This design was run with modified .lib files in place of the original ASAP7 PDK's. Gate delays, capacitances and power were changed (see the excerpt below), so these are not the results of the original ASAP7. The PDK's .lef, .gds and wire RC files are unchanged.

File: src/rtl/sram_rw_port_ctrl.sv
// Requester-side controller for a 1-cycle-latency single-port SRAM (RW0 port):
// optional zero-fill after reset, credit-gated request acceptance and an in-order response queue.
module sram_rw_port_ctrl #(
  parameter int ADDR_W        = 13,
  parameter int DATA_W        = 36,
  parameter int MASK_W        = 6,
  parameter int RESP_DEPTH    = 3,
  parameter bit INIT_ON_RESET = 1'b1
) (
  input  logic              clock,
  input  logic              reset_n,
  input  logic              req_valid,
  output logic              req_ready,
  input  logic              req_write,
  input  logic [ADDR_W-1:0] req_addr,
  input  logic [DATA_W-1:0] req_wdata,
  input  logic [MASK_W-1:0] req_wmask,
  output logic              resp_valid,
  input  logic              resp_ready,
  output logic [DATA_W-1:0] resp_rdata,
  output logic              init_done,
  output logic              RW0_clk,
  output logic              RW0_en,
  output logic              RW0_wmode,
  output logic [ADDR_W-1:0] RW0_addr,
  output logic [MASK_W-1:0] RW0_wmask,
  output logic [DATA_W-1:0] RW0_wdata,
  input  logic [DATA_W-1:0] RW0_rdata
);

  localparam int PTR_W = $clog2(RESP_DEPTH);
  localparam int CNT_W = $clog2(RESP_DEPTH + 1);
  localparam logic [ADDR_W-1:0] LAST_ADDR = '1;
  localparam logic [CNT_W:0]    DEPTH_C   = (CNT_W + 1)'(RESP_DEPTH);
  localparam logic [PTR_W-1:0]  PTR_LAST  = PTR_W'(RESP_DEPTH - 1);

  typedef enum logic {ST_INIT, ST_RUN} state_t;

  state_t            state_reg, state_next;
  logic              started_reg;
  logic [ADDR_W-1:0] init_cnt_reg;
  logic              inflight_reg;
  logic [CNT_W-1:0]  occ_reg;
  logic [PTR_W-1:0]  wr_ptr_reg, rd_ptr_reg;
  logic [DATA_W-1:0] q_mem [RESP_DEPTH];

  logic [CNT_W:0] credit_used;
  logic           accept, rd_accept, push, pop;

  function automatic logic [PTR_W-1:0] ptr_inc(input logic [PTR_W-1:0] p);
    return (p == PTR_LAST) ? '0 : p + PTR_W'(1);
  endfunction

  assign RW0_clk = clock;

  // started_reg keeps every output quiet in the first cycle after reset release
  assign init_done   = (state_reg == ST_RUN) && started_reg;
  assign credit_used = {1'b0, occ_reg} + {{CNT_W{1'b0}}, inflight_reg};
  assign req_ready   = init_done && (credit_used < DEPTH_C);
  assign accept      = req_valid && req_ready;
  assign rd_accept   = accept && !req_write;
  assign push        = inflight_reg;
  assign pop         = resp_valid && resp_ready;
  assign resp_valid  = (occ_reg != '0);
  assign resp_rdata  = q_mem[rd_ptr_reg];

  always_ff @(posedge clock or negedge reset_n) begin
    if (!reset_n) begin
      if (INIT_ON_RESET) state_reg <= ST_INIT;
      else               state_reg <= ST_RUN;
      started_reg  <= 1'b0;
      init_cnt_reg <= '0;
      inflight_reg <= 1'b0;
    end else begin
      state_reg    <= state_next;
      started_reg  <= 1'b1;
      inflight_reg <= rd_accept;
      if (state_reg == ST_INIT && started_reg) init_cnt_reg <= init_cnt_reg + ADDR_W'(1);
    end
  end

  always_comb begin
    state_next = state_reg;
    RW0_en     = 1'b0;
    RW0_wmode  = 1'b0;
    RW0_addr   = '0;
    RW0_wmask  = req_wmask;
    RW0_wdata  = req_wdata;
    if (state_reg == ST_INIT) begin
      RW0_en    = started_reg;
      RW0_wmode = started_reg;
      RW0_addr  = init_cnt_reg;
      RW0_wmask = '1;
      RW0_wdata = '0;
      if (started_reg && init_cnt_reg == LAST_ADDR) state_next = ST_RUN;
    end else if (accept) begin
      RW0_en    = 1'b1;
      RW0_wmode = req_write;
      RW0_addr  = req_addr;
    end
  end

  // Response queue: RW0_rdata is captured in the cycle after each read
  always_ff @(posedge clock or negedge reset_n) begin
    if (!reset_n) begin
      for (int i = 0; i < RESP_DEPTH; i++) q_mem[i] <= '0;
      wr_ptr_reg <= '0;
      rd_ptr_reg <= '0;
      occ_reg    <= '0;
    end else begin
      if (push) begin
        q_mem[wr_ptr_reg] <= RW0_rdata;
        wr_ptr_reg        <= ptr_inc(wr_ptr_reg);
      end
      if (pop) rd_ptr_reg <= ptr_inc(rd_ptr_reg);
      case ({push, pop})
        2'b10:   occ_reg <= occ_reg + CNT_W'(1);
        2'b01:   occ_reg <= occ_reg - CNT_W'(1);
        default: occ_reg <= occ_reg;
      endcase
    end
  end

endmodule
File: config.mk
export PLATFORM = asap7
export DESIGN_NAME = sram_rw_port_ctrl
export DESIGN_NICKNAME = d
export VERILOG_FILES = /design/src/rtl/sram_rw_port_ctrl.sv
export SDC_FILE = /design/constraint.sdc
export NUM_CORES = 1
export LEC_CHECK = 0
export ABC_AREA = 1
export BC_NLDM_LIB_FILES = /design/modified/asap7sc7p5t_AO_RVT_FF_nldm_211120.lib /design/modified/asap7sc7p5t_INVBUF_RVT_FF_nldm_220122.lib /design/modified/asap7sc7p5t_OA_RVT_FF_nldm_211120.lib /design/modified/asap7sc7p5t_SIMPLE_RVT_FF_nldm_211120.lib /design/modified/asap7sc7p5t_SEQ_RVT_FF_nldm_220123.lib
export BUFFER_PORTS_ARGS = -buffer_cell BUFx2_ASAP7_75t_R
export CAP_MARGIN = 20
export CORE_MARGIN = 1
export CORE_UTILIZATION = 45
export CORNER = BC
export CTS_CLUSTER_DIAMETER = 15
export DETAILED_ROUTE_END_ITERATION = 12
export PLACE_DENSITY = 0.81
export SETUP_SLACK_MARGIN = 30.0
export SLEW_MARGIN = 20
export SYNTH_ARGS = -nofsm -noshare
export SYNTH_HDL_FRONTEND = slang
export SYNTH_SLANG_ARGS = --single-unit
File: constraint.sdc
# times in ps, capacitances in fF
create_clock -name clock -period 530 [get_ports clock]
set_input_delay 26.5 -clock clock [delete_from_list [all_inputs] [get_ports clock]]
set_output_delay 26.5 -clock clock [all_outputs]
set_load 0.5 [all_outputs]
File: asap7_excerpts/config.mk
# Excerpt of asap7/config.mk
# A value set with ?= is a default, which the design's own settings replace.
export DONT_USE_CELLS          = *x1p*_ASAP7* *xp*_ASAP7*
export DONT_USE_CELLS          += SDF* ICG*
export IO_PLACER_H             ?= M4
export IO_PLACER_V             ?= M5
export MIN_ROUTING_LAYER       ?= M2
export MIN_CLK_ROUTING_LAYER   ?= M4
export MAX_ROUTING_LAYER       ?= M7
File: asap7_excerpts/tech.lef
# Excerpt of asap7/lef/asap7_tech_1x_201209.lef
LAYER M1
  TYPE ROUTING ;
  DIRECTION VERTICAL ;
  PITCH 0.036 ;
  WIDTH 0.018 ;
END M1
LAYER M2
  TYPE ROUTING ;
  DIRECTION HORIZONTAL ;
  WIDTH 0.018 ;
  PITCH 0.045 0.036 ;
END M2
LAYER M3
  TYPE ROUTING ;
  DIRECTION VERTICAL ;
  PITCH 0.036 ;
  WIDTH 0.018 ;
END M3
LAYER M4
  TYPE ROUTING ;
  DIRECTION HORIZONTAL ;
  PITCH 0.048 ;
  WIDTH 0.024 ;
END M4
LAYER M5
  TYPE ROUTING ;
  DIRECTION VERTICAL ;
  PITCH 0.048 ;
  WIDTH 0.024 ;
END M5
LAYER M6
  TYPE ROUTING ;
  DIRECTION HORIZONTAL ;
  PITCH 0.064 ;
  WIDTH 0.032 ;
END M6
LAYER M7
  TYPE ROUTING ;
  DIRECTION VERTICAL ;
  PITCH 0.064 ;
  WIDTH 0.032 ;
  TYPE ROUTING ;
  DIRECTION VERTICAL ;
END M7
# Excerpt of asap7/lef/asap7sc7p5t_28_R_1x_220121a.lef
SITE asap7sc7p5t
  CLASS CORE ;
  SIZE 0.054 BY 0.270 ;
END asap7sc7p5t
File: asap7_excerpts/setRC.tcl
# Excerpt of asap7/setRC.tcl
# Resistance in kohm and capacitance in fF, per um of wire. Final timing uses extracted values instead.
set_layer_rc -layer M2 -resistance 4.62311E-02 -capacitance 1.84542E-01
set_layer_rc -layer M3 -resistance 3.63251E-02 -capacitance 1.53955E-01
set_layer_rc -layer M4 -resistance 2.03083E-02 -capacitance 1.89434E-01
set_layer_rc -layer M5 -resistance 1.93005E-02 -capacitance 1.71593E-01
set_layer_rc -layer M6 -resistance 1.18619E-02 -capacitance 1.76146E-01
set_layer_rc -layer M7 -resistance 1.25311E-02 -capacitance 1.47030E-01
set_wire_rc -signal -resistance 3.23151E-02 -capacitance 1.73323E-01
set_wire_rc -clock -resistance 5.13971E-02 -capacitance 1.44549E-01
File: asap7_excerpts/modified/cells.lib
/* modified .lib: these are not the original PDK's values */
/* An excerpt, not the whole library; the values are the modified ones that the flow read. It holds,
   for a selection of cell families, the type with the most total area after synthesis of run 1. The
   tables are samples, cut to their first index points. Units and nominal conditions, the same in
   each file, are given once. Everything else is left out. */
/* /design/modified/asap7sc7p5t_AO_RVT_FF_nldm_211120.lib (modified) */
library (asap7sc7p5t_AO_RVT_FF_nldm_211120) {
  delay_model : table_lookup;
  capacitive_load_unit (1,ff);
  leakage_power_unit : "1pW";
  time_unit : "1ps";
  voltage_unit : "1V";
  nom_voltage : 0.77;
  lu_table_template (delay_template_7x7_x1) {
    variable_1 : input_net_transition;
    variable_2 : total_output_net_capacitance;
  }
  cell (AO221x1_ASAP7_75t_R) {
    area : 0.1458;
    leakage_power () {
      value : 76.8578;
    }
    pin (Y) {
      direction : output;
      function : "(A1 * A2) + (B1 * B2) + (C)";
      max_capacitance : 46.08;
      timing () {
        related_pin : "A1";
        timing_sense : positive_unate;
        timing_type : combinational;
        cell_rise (delay_template_7x7_x1) {
          index_1 ("5, 10, 20");
          index_2 ("0.72, 1.44, 2.88");
          values ( \
            "22.8797, 25.8159, 30.8616", \
            "24.4181, 27.3582, 32.4188", \
            "27.9068, 30.8355, 35.8791" \
          );
        }
      }
    }
    pin (A1) {
      direction : input;
      capacitance : 0.550618;
    }
    pin (A2) {
      direction : input;
      capacitance : 0.514723;
    }
    pin (B1) {
      direction : input;
      capacitance : 0.598957;
    }
    pin (B2) {
      direction : input;
      capacitance : 0.564465;
    }
    pin (C) {
      direction : input;
      capacitance : 0.561133;
    }
  }
}
/* /design/modified/asap7sc7p5t_INVBUF_RVT_FF_nldm_220122.lib (modified) */
library (asap7sc7p5t_INVBUF_RVT_FF_nldm_211120) {
  lu_table_template (delay_template_7x7_x1) {
    variable_1 : input_net_transition;
    variable_2 : total_output_net_capacitance;
  }
  power_lut_template (power_template_7x7_x1) {
    variable_1 : input_transition_time;
    variable_2 : total_output_net_capacitance;
  }
  cell (BUFx2_ASAP7_75t_R) {
    area : 0.0729;
    leakage_power () {
      value : 104.374;
    }
    pin (Y) {
      direction : output;
      function : "A";
      max_capacitance : 92.16;
      timing () {
        related_pin : "A";
        timing_sense : positive_unate;
        timing_type : combinational;
        cell_rise (delay_template_7x7_x1) {
          index_1 ("5, 10, 20");
          index_2 ("1.44, 2.88");
          values ( \
            "11.293, 13.3283", \
            "12.65, 14.6801", \
            "15.0548, 17.0722" \
          );
        }
      }
    }
    pin (A) {
      direction : input;
      capacitance : 0.525108;
    }
  }
  cell (INVx1_ASAP7_75t_R) {
    area : 0.04374;
    leakage_power () {
      value : 27.7238;
    }
    pin (Y) {
      direction : output;
      function : "!A";
      max_capacitance : 46.08;
      timing () {
        related_pin : "A";
        timing_sense : negative_unate;
        timing_type : combinational;
        cell_rise (delay_template_7x7_x1) {
          index_1 ("5, 10");
          index_2 ("0.72, 1.44, 2.88");
          values ( \
            "7.92801, 10.9425, 16.8454", \
            "10.1841, 13.5095, 19.3858" \
          );
        }
      }
      internal_power () {
        related_pin : "A";
        rise_power (power_template_7x7_x1) {
          index_1 ("5, 10, 20");
          index_2 ("0.72, 1.44");
          values ( \
            "0.195142, 0.200979", \
            "0.187889, 0.191401", \
            "0.190422, 0.191795" \
          );
        }
      }
    }
    pin (A) {
      direction : input;
      capacitance : 0.642693;
    }
  }
}
/* /design/modified/asap7sc7p5t_OA_RVT_FF_nldm_211120.lib (modified) */
library (asap7sc7p5t_OA_RVT_FF_nldm_211120) {
  lu_table_template (delay_template_7x7_x1) {
    variable_1 : input_net_transition;
    variable_2 : total_output_net_capacitance;
  }
  cell (OA21x2_ASAP7_75t_R) {
    area : 0.10206;
    leakage_power () {
      value : 151.543;
    }
    pin (Y) {
      direction : output;
      function : "(A1 * B) + (A2 * B)";
      max_capacitance : 92.16;
      timing () {
        related_pin : "A1";
        timing_sense : positive_unate;
        timing_type : combinational;
        cell_rise (delay_template_7x7_x1) {
          index_1 ("5, 10");
          index_2 ("1.44, 2.88");
          values ( \
            "17.9893, 20.9", \
            "19.6702, 22.5816" \
          );
        }
      }
    }
    pin (A1) {
      direction : input;
      capacitance : 0.482318;
    }
    pin (A2) {
      direction : input;
      capacitance : 0.505822;
    }
    pin (B) {
      direction : input;
      capacitance : 0.49633;
    }
  }
}
/* /design/modified/asap7sc7p5t_SIMPLE_RVT_FF_nldm_211120.lib (modified) */
library (asap7sc7p5t_SIMPLE_RVT_FF_nldm_250407) {
  lu_table_template (delay_template_7x7) {
    variable_1 : input_net_transition;
    variable_2 : total_output_net_capacitance;
  }
  power_lut_template (power_template_7x7) {
    variable_1 : input_transition_time;
    variable_2 : total_output_net_capacitance;
  }
  cell (AND2x2_ASAP7_75t_R) {
    area : 0.08748;
    cell_leakage_power : 62.1449;
    leakage_power () {
      value : 62.1449;
    }
    pin (Y) {
      direction : output;
      function : "(A * B)";
      max_capacitance : 92.16;
      timing () {
        related_pin : "A";
        timing_sense : positive_unate;
        timing_type : combinational;
        cell_rise (delay_template_7x7) {
          index_1 ("5, 10, 20");
          index_2 ("1.44, 2.88, 5.76");
          values ( \
            "21.5499, 25.2399, 31.6051", \
            "22.9883, 26.6748, 33.0316", \
            "25.5554, 29.2614, 35.6371" \
          );
        }
      }
      internal_power () {
        related_pin : "B";
        rise_power (power_template_7x7) {
          index_1 ("5, 10, 20");
          index_2 ("1.44, 2.88, 5.76");
          values ( \
            "0.43888, 0.453536, 0.467642", \
            "0.432244, 0.445054, 0.460588", \
            "0.423892, 0.431816, 0.448455" \
          );
        }
      }
    }
    pin (A) {
      direction : input;
      capacitance : 0.469387;
    }
    pin (B) {
      direction : input;
      capacitance : 0.478919;
    }
  }
  cell (NAND2x1_ASAP7_75t_R) {
    area : 0.08748;
    cell_leakage_power : 64.2601;
    leakage_power () {
      value : 64.2601;
    }
    pin (Y) {
      direction : output;
      function : "(!A) + (!B)";
      max_capacitance : 46.08;
      timing () {
        related_pin : "A";
        timing_sense : negative_unate;
        timing_type : combinational;
        cell_rise (delay_template_7x7) {
          index_1 ("5, 10");
          index_2 ("0.72, 1.44, 2.88");
          values ( \
            "11.5549, 14.5382, 20.3375", \
            "13.997, 16.9982, 22.8369" \
          );
        }
      }
    }
    pin (A) {
      direction : input;
      capacitance : 0.863184;
    }
    pin (B) {
      direction : input;
      capacitance : 0.86444;
    }
  }
  cell (NOR2x1_ASAP7_75t_R) {
    area : 0.08748;
    cell_leakage_power : 57.3411;
    leakage_power () {
      value : 57.3411;
    }
    pin (Y) {
      direction : output;
      function : "(!A * !B)";
      max_capacitance : 46.08;
      timing () {
        related_pin : "A";
        timing_sense : negative_unate;
        timing_type : combinational;
        cell_rise (delay_template_7x7) {
          index_1 ("5, 10");
          index_2 ("0.72, 1.44");
          values ( \
            "10.7085, 13.6899", \
            "12.632, 15.7086" \
          );
        }
      }
    }
    pin (A) {
      direction : input;
      capacitance : 0.936918;
    }
    pin (B) {
      direction : input;
      capacitance : 0.949603;
    }
  }
  cell (OR2x2_ASAP7_75t_R) {
    area : 0.08748;
    cell_leakage_power : 122.819;
    leakage_power () {
      value : 122.819;
    }
    pin (Y) {
      direction : output;
      function : "(A) + (B)";
      max_capacitance : 92.16;
      timing () {
        related_pin : "A";
        timing_sense : positive_unate;
        timing_type : combinational;
        cell_rise (delay_template_7x7) {
          index_1 ("5, 10, 20");
          index_2 ("1.44, 2.88, 5.76");
          values ( \
            "14.1409, 16.4726, 20.5832", \
            "15.686, 18.0117, 22.1299", \
            "18.598, 20.9237, 25.031" \
          );
        }
      }
    }
    pin (A) {
      direction : input;
      capacitance : 0.591343;
    }
    pin (B) {
      direction : input;
      capacitance : 0.589203;
    }
  }
  cell (TIEHIx1_ASAP7_75t_R) {
    area : 0.04374;
    cell_leakage_power : 0.78701;
    leakage_power () {
      value : 0.78701;
    }
    pin (H) {
      direction : output;
      function : "1";
    }
  }
  cell (XOR2x2_ASAP7_75t_R) {
    area : 0.16038;
    cell_leakage_power : 126.176;
    leakage_power () {
      value : 126.176;
    }
    pin (Y) {
      direction : output;
      function : "(A * !B) + (!A * B)";
      max_capacitance : 92.16;
      timing () {
        related_pin : "A";
        timing_sense : non_unate;
        timing_type : combinational;
        cell_rise (delay_template_7x7) {
          index_1 ("5, 10, 20");
          index_2 ("1.44, 2.88");
          values ( \
            "25.818, 28.7075", \
            "27.458, 30.3521", \
            "30.3102, 33.2067" \
          );
        }
      }
    }
    pin (A) {
      direction : input;
      capacitance : 0.876327;
    }
    pin (B) {
      direction : input;
      capacitance : 0.951931;
    }
  }
}
/* /design/modified/asap7sc7p5t_SEQ_RVT_FF_nldm_220123.lib (modified) */
library (asap7sc7p5t_SEQ_RVT_FF_nldm_220123) {
  lu_table_template (delay_template_7x7) {
    variable_1 : input_net_transition;
    variable_2 : total_output_net_capacitance;
  }
  power_lut_template (passive_power_template_7x1) {
    variable_1 : input_transition_time;
  }
  cell (DFFASRHQNx1_ASAP7_75t_R) {
    area : 0.37908;
    leakage_power () {
      value : 181.137;
    }
    pin (QN) {
      direction : output;
      function : "IQN";
      max_capacitance : 46.08;
      timing () {
        related_pin : "CLK";
        timing_sense : non_unate;
        timing_type : rising_edge;
        cell_rise (delay_template_7x7) {
          index_1 ("5, 10, 20");
          index_2 ("0.72, 1.44, 2.88");
          values ( \
            "31.0329, 33.9997, 38.8965", \
            "32.3056, 35.2808, 40.1801", \
            "34.5801, 37.5557, 42.4545" \
          );
        }
      }
    }
    pin (CLK) {
      direction : input;
      capacitance : 0.558499;
      internal_power () {
        when : "(!D * !RESETN * !SETN * !QN)";
        rise_power (passive_power_template_7x1) {
          index_1 ("5, 10");
          values ( \
            "0.284325, 0.280211" \
          );
        }
      }
    }
    pin (D) {
      direction : input;
      capacitance : 0.692006;
    }
    pin (RESETN) {
      direction : input;
      capacitance : 0.891229;
    }
    pin (SETN) {
      direction : input;
      capacitance : 1.29255;
    }
    ff (IQN,IQNN) {
      clear : "!SETN";
      clocked_on : "CLK";
      next_state : "!D";
      preset : "!RESETN";
    }
  }
}
# results with the modified .lib
Yosys cells after proc, flatten, opt, wreduce, memory -nomap -nowiden

Cells that the tools add are included.

$add $sub $neg: 6
Multiply operators: 0
Divide/modulo/power cells: 0
$lt $le $gt $ge: 4
Equal/unequal tests: 5
Shift operators: 0
Multiplexer cells: 19
Bitwise gates (word level): 3
Reductions and logical operators: 11

Operators with widths:

| kind                  | number |
|---|---|
| $mux 36               | 4 |
| $bwmux 108            | 1 |
| $bmux 36 s2           | 1 |
| $demux 36 s2          | 1 |
| $mux 13               | 2 |
| $add 13x1->13 const B | 1 |
| $eq 13x13->1 const B  | 1 |
| $logic_and 1x1->1     | 8 |
| $add 2x1->2 const B   | 3 |
| $eq 2x2->1 const B    | 3 |
| $ge 3x3->1 const B    | 2 |
| $mux 1                | 6 |
| $mux 6                | 1 |
| $not 2->3             | 2 |
| $mux 2                | 2 |
| $pmux 2 s2            | 1 |
| $reduce_bool 2->1     | 2 |
| $add 2x1->3           | 1 |
| $lt 3x1->1 const B    | 1 |
| $lt 3x2->1 const B    | 1 |
| $eq 2x1->1 const B    | 1 |
| $sub 2x1->2 const B   | 1 |
| $logic_not 1->1       | 1 |
| $not 1->1             | 1 |

Register bits after elaboration: 130
Latch bits: 0
Memory bits (writable): 0
Bits in read-only memories: 0
Output and inout port bits: 97
Word-level logic and storage cells: 58
Memories kept: 0

Longest topological paths before layout

Gate-level depths: netlist of run 1.

Depth after elaboration: 6
Depth in mapped cells: 8

Cells and area after synthesis of run 1, for the excerpt's cell types

Cells by type:

| cell type        | number | total area (um^2) |
|---|---|---|
| DFFASRHQNx1      | 130    | 49.280 |
| AND2x2           | 74     | 6.474 |
| INVx1            | 133    | 5.817 |
| AO221x1          | 36     | 5.249 |
| NOR2x1           | 42     | 3.674 |
| OA21x2           | 36     | 3.674 |
| NAND2x1          | 41     | 3.587 |
| BUFx2            | 42     | 3.062 |
| XOR2x2           | 10     | 1.604 |
| OR2x2            | 15     | 1.312 |
| TIEHIx1          | 1      | 0.044 |
| other types (18) | 162    | 16.315 |
| all cells        | 722    | 100.092 |

# results with the modified .lib
==> summary.md, run 1 <==
| Metric | Value |
|---|---|
| Status | complete, no violations |
| Die Ht | 16.9 um |
| Min Tclk post-route | 376 ps |
| Fmax | 2660 MHz |
| Drt wl/cell | 1.82 um |
| Starting Density | 46.2% |
| Via density | 6.35 |
| Final Max Slew Viols | 0 |
| Clock root buffer | BUFx4 |
| Share of post-route cells with drive strength above 1 | 41.2% |
| Tcrit/Tclk final | 71.0% |
| Min-Delay Path Class | in2reg |
| Worst-Skew Late Latency | 52 ps |
| Final setup viols | 0 |
| WL M2 | 771 um |
| RSZ-0062 raised after global routing | no |
| Switch Pwr | 304 uW |
| Max Cap Violations | 0 |
| Share of power burned in registers | 31.5% |
| Setup TNS | 0 ps |
| IO Pins | 193 |
| Register area share after synthesis | 49.2% |
| Total power | 820 uW |
| Vias in the first global route | 7108 |
| Critical path peak fanout | 39 |
| Largest net degree at the start of global routing | 73 |
| Clock share of power | 45.1% |
| Core Footprint | 217 um2 |
| Worst Skew | 3.56 ps |
| Post-route ant nets | 0 |
| DRC viols | 0 |
| Cts repair resizes | 0 |
| Slew headroom | 34.7% |
| Critical path arrival | 350 ps |
| Synthesized area | 100 um2 |
| Vias | 7543 |
| Port Buffer Count | 192 |
| Inserted Diodes | 0 |
| Pwr Density | 6390 nW/um2 |
| Cell row count | 54 |
| WL final | 2160 um |
| Internal Power | 516 uW |
| 1st-pass router iterations | 4 |
| Final Non-Filler Cells | 1187 |
| Slew @ Worst Pin | 209 ps |
| Top post-synthesis cells by area | DFFASRHQNx1 49%, AND2x2 6.5%, INVx1 5.8% |
| Reg2Reg Setup Slack | 252 ps |
| P_leak | 67.1 nW |
| Fin nets | 1163 |
| H-tree depth reported by CTS | 4 |
| DIE AREA | 286 um2 |
| Clock-pin slew on the worst setup and hold paths | 11 ps |
| Yosys top cell by area | DFFASRHQNx1 |
| Mapped Cells | 722 |
| Global route overflow | 0 |
| Inserted Clock Buffers | 17 |
| Crit path kind | reg2out |
| WP data required | 503 ps |
| CTS tree | done |
| Initial DRC Count | 224 |
| M3 routed WL | 1020 um |
| Slowest CP cell | NOR2x1 |
| Total track usage | 9.28% |
| Slowest stage delay, CP | 113 ps |
| Inst Count DP | 1112 |
| Worst setup SP type | flip-flop |
| Yosys Warn Count | 1 |
| Comb power frac | 23.4% |
| Worst-path cell chain | NOR2x1 -> BUFx3 -> AO221x1 -> BUFx2 |
| Maximum VDD drop | 2.03 mV |
| Max FFs per register | 108 |
| Yosys top cell area share | 49.2% |
| Sw Share | 37.0% |
| Final Hold Vio Count | 0 |
| Hpwl dp | 1530 um |
| Die width | 16.9 um |
| Area Overhead vs Synth | 28.2% |
| Yosys reg bits | 130 |
| M4 wire len | 270 um |
| CP Capture Type | output port |
| Syn_area_per_cell | 0.139 um2 |
| Post-synth cell types | 29 |
| Routability cong. | 0.554 |
| Global-route wire length before repair | 3450 um |
| Worst-case clock buffer depth | 2 |
## cells in the mapped netlist (all sizes together)
cell	count
AND2	74
AND3	37
AND4	1
AO21	78
AO221	36
AOI21	2
BUF	46
DFFASRHQN	130
INV	136
NAND2	43
NOR2	43
NOR3	1
OA21	36
OA211	1
OAI21	6
OAI22	13
OR2	15
OR3	2
OR4	10
OR5	1
TIEHI	1
XOR2	10
## worst paths after layout
check,from,to,cells past startpoint
min in group asynchronous,reset_n,q_mem[50],4
worst min register to register,started_reg,state_reg,1
worst min-delay path,RW0_rdata[34],q_mem[70],3
worst max-delay path,rd_ptr_reg[0],resp_rdata[2],4
max in group asynchronous,reset_n,q_mem[42],5
worst max register to register,inflight_reg,q_mem[63],6
## kinds of logic (layout without fill, tap and decap cells)
logic type                after synthesis  count (layout)  share of synthesized area, %
AOI/OAI and AO/OA                     172             172                          19.1
and+or+nand+nor                       227             227                          20.3
other                                   1             131                        0.0437
DFF                                   130             130                          49.2
xor gates and xnor gates               10              10                          1.60
buffers and inverters                 182             409                          9.75
## routing by layer
metal  vias up  global-route usage (%)  share of wire [%]
M1        2875                       -                  -
M2        4015                    21.4                 36
M3         527                    17.5                 47
M4         126                    3.79                 13
M5           0                    3.14                4.5
M6           0                       0                  0
M7           -                       0                  0
## worst max-delay path: cells and delay by family, from the launching register on
family                 cells  cell delay [ps]
AO/OA/AOI/OAI              1               30
buffers and inverters      2               54
flip-flops                 1               88
AND/OR/NAND/NOR            1              113
## final cells by class
class	count	area (um2)
inverters	136	6.11
clock buffers	23	4.34
well taps	108	3.15
repair buffers	241	18.0
fillers	1155	88.2
flip-flops and latches	130	49.3
tie cells	131	5.73
multi-input cells	409	41.0
clock inverters	9	0.744
## placed cells by master (no fill, tap or decap), types with 5 or more instances in the layout
cell type / instances
XOR2x2: 10
OAI22x1: 13
OA21x2: 36
OAI21x1: 6
BUFx3: 5
INVx3: 6
AO21x2: 29
AND2x2: 74
BUFx10: 16
AO221x1: 36
AO21x1: 49
INVx1: 133
DFFASRHQNx1: 130
OR2x2: 15
OR4x1: 10
BUFx2: 235
NOR2x1: 42
TIEHIx1: 131
BUFx6f: 5
NAND2x1: 41
AND3x1: 37
## power groups by stage
stage               Clock [mW]  Combinational [mW]  Sequential [mW]
finish                   0.370               0.192            0.258
global route             0.385               0.203            0.261
CTS                      0.372               0.193            0.258
detailed placement     0.00275               0.186            0.262
global placement       0.00275               0.183            0.261
floorplan              0.00275               0.151            0.236
## per-stage QoR
step,worst slack [ps],instance area (um2),utilization [%],hold slack [ps]
5_1_grt,134,128,59.3,0.343
6_report,154,128,59.3,2.77
3_3_place_gp,211,120,55.3,35.1
4_1_cts,149,128,59.2,0.581
2_1_floorplan,229,106,-,12.3
3_5_place_dp,204,120,55.5,35.1
## timing repair
item                                   CTS  global route
hold buffers                            41             3
endpoints found under the hold margin  105             3
setup buffers                            0             0
Note: power is estimated with default switching activity, not from simulation.
==> inputs of run 2 (changes only) <==
ABC_AREA = 0   (was 1)
PLACE_DENSITY = 0.84   (was 0.81)
clock period = 343 ps   (was 530 ps; I/O delays follow)
# results with the modified .lib
==> run 2 against run 1 <==
Net effect: non-clock buffer count up 40; sequential power up 29%; largest cell class unchanged; critical path depth unchanged; largest power group is now combinational cells; hold slack worse by 2.5 ps; clock skew down 0.18 ps.
==> summary.md, run 2 <==
| Metric | Value |
|---|---|
| Worst-path cell chain | INVx1 -> BUFx3 -> AND2x2 -> BUFx2 |
| Cell row count | 54 |
| Max FFs per register | 108 |
| Tcrit/Tclk final | 78.9% |
| DIE AREA | 279 um2 |
| Routability cong. | 0.605 |
| Core Footprint | 213 um2 |
| Slowest stage delay, CP | 74 ps |
| Drt wl/cell | 1.84 um |
| Fmax | 3690 MHz |
| Yosys top cell by area | DFFASRHQNx1 |
| Worst-case clock buffer depth | 2 |
| Final Hold Slack | 0.281 ps |
| Inserted Clock Buffers | 17 |
| IO Pins | 193 |
| WL final | 2170 um |
| Pwr Density | 11500 nW/um2 |
| CTS tree | done |
| Global-route wire length before repair | 3480 um |
| M4 wire len | 345 um |
| Yosys top cell area share | 50.6% |
| Crit path kind | reg2out |
| Final Max Slew Viols | 0 |
| Clock root buffer | BUFx4 |
| Yosys Warn Count | 1 |
| Min Tclk post-route | 271 ps |
| Final setup viols | 0 |
| Reg2Reg Capture Point | q_mem[45] |
| Hpwl dp | 1490 um |
| Total track usage | 9.46% |
| Buffer and inverter count on the worst path | 3 |
| Commonest cells after routing, fill and taps aside | 271 x BUFx2, 131 x TIEHIx1, 130 x DFFASRHQNx1, 114 x AO21x1, 107 x NOR2x1 |
| 1st-pass router iterations | 4 |
| Die width | 16.7 um |
| Main combinational cell family by area after synthesis | simple AND/OR/NAND/NOR gates |
| DRC viols | 0 |
| Final Hold Vio Count | 0 |
| Top FF cell, synth | DFFASRHQNx1 |
| Post-synthesis simple-gate area fraction | 23.5% |
| CP top delay family | buffers and inverters |
| Worst setup SP type | flip-flop |
| WP data required | 326 ps |
| Reg2Reg Setup Slack | 76 ps |
| Global route overflow | 0 |
| Largest net degree at the start of global routing | 74 |
| Critical path arrival | 254 ps |
| Clock-pin slew on the worst setup and hold paths | 9 ps |
| Synthesized area | 97.4 um2 |
| Slew @ Worst Pin | 202 ps |
| CP Capture Type | output port |
| Port Buffer Count | 192 |
| Worst Skew | 3.38 ps |
| Share of post-route cells with drive strength above 1 | 35.7% |
| Slew headroom | 37.0% |
| Post-synthesis xor/xnor area fraction | 1.84% |
| P_leak | 67.4 nW |
| Worst setup margin | 72.2 ps |
| Min-Delay Path Class | in2async |
| H-tree depth reported by CTS | 4 |
| Post-route ant nets | 0 |
| Starting Density | 45.6% |
| WL M2 | 769 um |
| Post-synth top cells | 130 x DFFASRHQNx1, 114 x AO21x1, 107 x NOR2x1 |
| Via density | 6.49 |
| Worst Reg-to-Reg Cells | 5 |
| Initial DRC Count | 190 |
| Worst-Skew Late Latency | 51 ps |
| Inserted Diodes | 0 |
| Placed inst area | 117 um2 |
| Post-synthesis compound-gate area fraction | 16.9% |
| RSZ-0062 raised after global routing | no |
| Most numerous cell in the Yosys netlist | DFFASRHQNx1 |
| Most common cell after layout, fill and taps aside | BUFx2 |
| Die Ht | 16.7 um |
| Vias in the first global route | 7071 |
| Worst reg2reg startpoint | inflight_reg |
| Vias | 7625 |
| Max Cap Violations | 0 |
| Area Overhead vs Synth | 31.2% |
| Setup Slack @ Placement | 95.8 ps |
| Register area share after synthesis | 50.6% |
| Final Cell Area | 128 um2 |
| Slowest CP cell | DFFASRHQNx1 |
| Critical path peak fanout | 36 |
| Mapped Cells | 675 |
| Asr flop ratio synth | 100% |
| Syn_area_per_cell | 0.144 um2 |
| Post-synth cell types | 29 |
| Fin nets | 1153 |
| M3 routed WL | 989 um |
| Setup TNS | 0 ps |
| Maximum VDD drop | 5.82 mV |
| Top post-synthesis cells by area | DFFASRHQNx1 51%, AO21x1 10%, NOR2x1 9.6% |
| Yosys reg bits | 130 |
| Status | complete, no violations |
| Adder-Cell Fraction of Synth Area | 0% |
run 2: cells by family after synthesis:
logic type	after synthesis
xor+xnor	11
compound gates	170
flops	130
buf+inv	106
other cells	1
simple gates	257
run 2: layout make-up:
cell class / count / area (um2)
flip-flops and latches: 130 / 49.3
multi-input cells: 438 / 41.2
well taps: 108 / 3.15
repair buffers: 281 / 21.0
clock buffers: 24 / 4.37
fillers: 1070 / 85.6
tie cells: 131 / 5.73
inverters: 57 / 2.52
clock inverters: 6 / 0.437
run 2: power by group:
part	internal, mW	switching [mW]	total [mW]
registers	0.308	0.0250	0.333
clock network	0.313	0.234	0.547
logic	0.307	0.284	0.591
run 2: how the worst max path moves through the flow:
stage	startpoint	endpoint	depth (start not counted)
6_report	state_reg	RW0_wdata[23]	4
3_5_place_dp	rd_ptr_reg[0]	resp_rdata[22]	4
5_1_grt	rd_ptr_reg[0]	resp_rdata[23]	4
3_3_place_gp	rd_ptr_reg[0]	resp_rdata[22]	4
2_1_floorplan	clock	RW0_clk	1
4_1_cts	rd_ptr_reg[0]	resp_rdata[22]	4
run 2: routing by layer:
layer	track usage, %	part of all wire (%)	vias up
M5	2.60	2.8	0
M3	17.7	46	650
M6	0	0	0
M7	0	0	-
M2	21.5	36	4045
M1	-	-	2858
M4	5.03	16	72
run 2: through the flow:
step | instances | power [mW] | utilization (%)
CTS | 1172 | 1.47 | 59.6
global placement | 1066 | 0.913 | 54.8
detailed placement | 1066 | 0.914 | 54.8
finish | 1175 | 1.47 | 59.9
global route | 1175 | 1.53 | 59.9
floorplan | 805 | 0.726 | -
run 2: repair_timing:
item                                   4_1_cts  5_1_grt
setup buffers                                0        0
endpoints found under the hold margin      120       22
setup endpoints to repair                    0        3
hold buffers                                77        2
resized for setup                            0        1
run 2: tightest hold or removal path, stage by stage:
cell and delay [ps]:
BUFx2 9, BUFx2 10, BUFx2 10, BUFx3 25
==> inputs of run 3 (changes only) <==
PLACE_DENSITY = 0.81   (was 0.84)
clock period = 252 ps   (was 343 ps; I/O delays follow)
# results with the modified .lib
==> run 3 against run 2 <==
Net effect: non-clock buffer count rose by 100; routed wire length rose by 6.9%; clock power rose by 54%; critical path type is now reg2reg; largest power group unchanged.
==> summary.md, run 3 (same netlist as run 2, synthesis figures left out) <==
| Metric | Value |
|---|---|
| Worst Skew | 6.42 ps |
| Clock-pin slew on the worst setup and hold paths | 11 ps |
| Tcrit/Tclk final | 85.7% |
| Worst-Skew Late Latency | 55 ps |
| Die width | 16.7 um |
| GRT Max-Usage Layer | M2 |
| Slew @ Worst Pin | 141 ps |
| Hpwl dp | 1500 um |
| 1st-pass router iterations | 4 |
| Min Tclk post-route | 216 ps |
| Global-route wire length before repair | 3740 um |
| Post-route ant nets | 0 |
| Worst-case clock buffer depth | 2 |
| Maximum VDD drop | 4.43 mV |
| Setup Slack @ Placement | 56.7 ps |
| DIE AREA | 279 um2 |
| Max Cap Violations | 0 |
| CP Capture Type | flip-flop |
| Worst setup SP type | flip-flop |
| Fmax | 4630 MHz |
| Reg2Reg Capture Point | q_mem[22] |
| Initial DRC Count | 190 |
| Global route overflow | 0 |
| Most common cell after layout, fill and taps aside | BUFx2 |
| WP data required | 299 ps |
| Port Buffer Count | 192 |
| Vias | 7967 |
| DRC viols | 0 |
| Slew headroom | 55.9% |
| Inserted Clock Buffers | 17 |
| Core Footprint | 213 um2 |
| Final Hold Vio Count | 0 |
| Area Overhead vs Synth | 41.6% |
| IO Pins | 193 |
| Critical path peak fanout | 26 |
| CP startpoint | wr_ptr_reg[1] |
| Max FFs per register | 108 |
| Vias in the first global route | 7735 |
| H-tree depth reported by CTS | 4 |
| Via density | 6.23 |
| Worst reg2reg startpoint | wr_ptr_reg[1] |
| Worst Reg-to-Reg Cells | 6 |
| Critical path arrival | 263 ps |
| M4 usage | 5.01% |
| Final Max Slew Viols | 0 |
| M2 global-route usage | 21.9% |
| Share of post-route cells with drive strength above 1 | 42.9% |
| P_leak | 78.7 nW |
| Reg2Reg Setup Slack | 36 ps |
| Crit path kind | reg2reg |
| Die Ht | 16.7 um |
| Final setup viols | 0 |
| Clock root buffer | BUFx4 |
| Setup TNS | 0 ps |
| Pwr Density | 15800 nW/um2 |
| RSZ-0062 raised after global routing | yes |
| Cell row count | 54 |
| Routability cong. | 0.610 |
| CTS tree | done |
| Worst setup margin | 35.9 ps |
| Status | complete, no violations |
| Starting Density | 45.6% |
| Largest net degree at the start of global routing | 53 |
| Total track usage | 10.2% |
| Fin nets | 1255 |
| Drt wl/cell | 1.81 um |
| Inserted Diodes | 0 |
| WL final | 2320 um |
| M3 usage | 20.8% |
| Commonest cells after routing, fill and taps aside | 344 x BUFx2, 131 x TIEHIx1, 130 x DFFASRHQNx1, 113 x AO21x1, 107 x NOR2x1 |
| Min-Delay Path Class | in2async |
[run 3: cell types whose count changed in the layout (fill, tap and decap cells not counted), sizes merged]
cell,before,now
BUF,305,403
AND2,42,44
INV,63,65
CKINVDC,0,1
[run 3: where the power goes]
group / switching [mW] / internal (mW)
Sequential: 0.0330 / 0.419
Combinational: 0.416 / 0.466
Clock: 0.368 / 0.472
Total: 0.817 / 1.36
[run 3: per-stage QoR]
| stage | utilization [%] | instance area, um2 | hold slack [ps] | instances | total power [mW] |
|---|---|---|---|---|---|
| 2_1_floorplan | - | 103 | -1.60 | 805 | 0.989 |
| 5_1_grt | 64.6 | 138 | 4.46 | 1278 | 2.25 |
| 4_1_cts | 64.0 | 137 | 0.324 | 1266 | 2.16 |
| 3_5_place_dp | 55.3 | 118 | 21.2 | 1077 | 1.24 |
| 6_report | 64.6 | 138 | 1.46 | 1278 | 2.18 |
| 3_3_place_gp | 55.3 | 118 | 21.2 | 1077 | 1.24 |
[run 3: worst max-delay path by stage]
stage                      to  slack [ps]  cells past startpoint
3_5_place_dp        q_mem[17]          57                      5
5_1_grt        resp_rdata[21]          28                      5
3_3_place_gp        q_mem[66]          63                      5
6_report            q_mem[22]          36                      6
2_1_floorplan       state_reg          83                      4
4_1_cts           RW0_addr[0]          31                      5
[run 3: timing repair]
item	in CTS	in global routing
gates resized for setup	28	6
endpoints found under the setup margin	51	36
gates cloned	4	0
hold endpoints to repair	169	3
pin swaps	9	16
hold buffers	151	2
setup buffers	4	10
[run 3: final cells by class]
class	count	area (um2)
sequential	130	49.3
tie	131	5.73
inverter	57	2.54
tap	108	3.15
multi-input combinational	440	42.5
clock inverter	9	1.14
fill	1048	75.5
clock buffer	22	4.55
timing repair buffer	381	29.0
[run 3: routing by layer]
layer / routed length (um) / vias up
M7: 0 / -
M2: 764 / 4194
M3: 1140 / 647
M1: - / 3064
M5: 55 / 0
M6: 0 / 0
M4: 358 / 62
[run 3: worst max-delay path, stage by stage (launching register included)]
cell	delay, ps
DFFASRHQNx1	37
INVx1	22
AND3x2	66
BUFx6f	26
NOR2x1	17
AO21x1	21
BUFx2	12
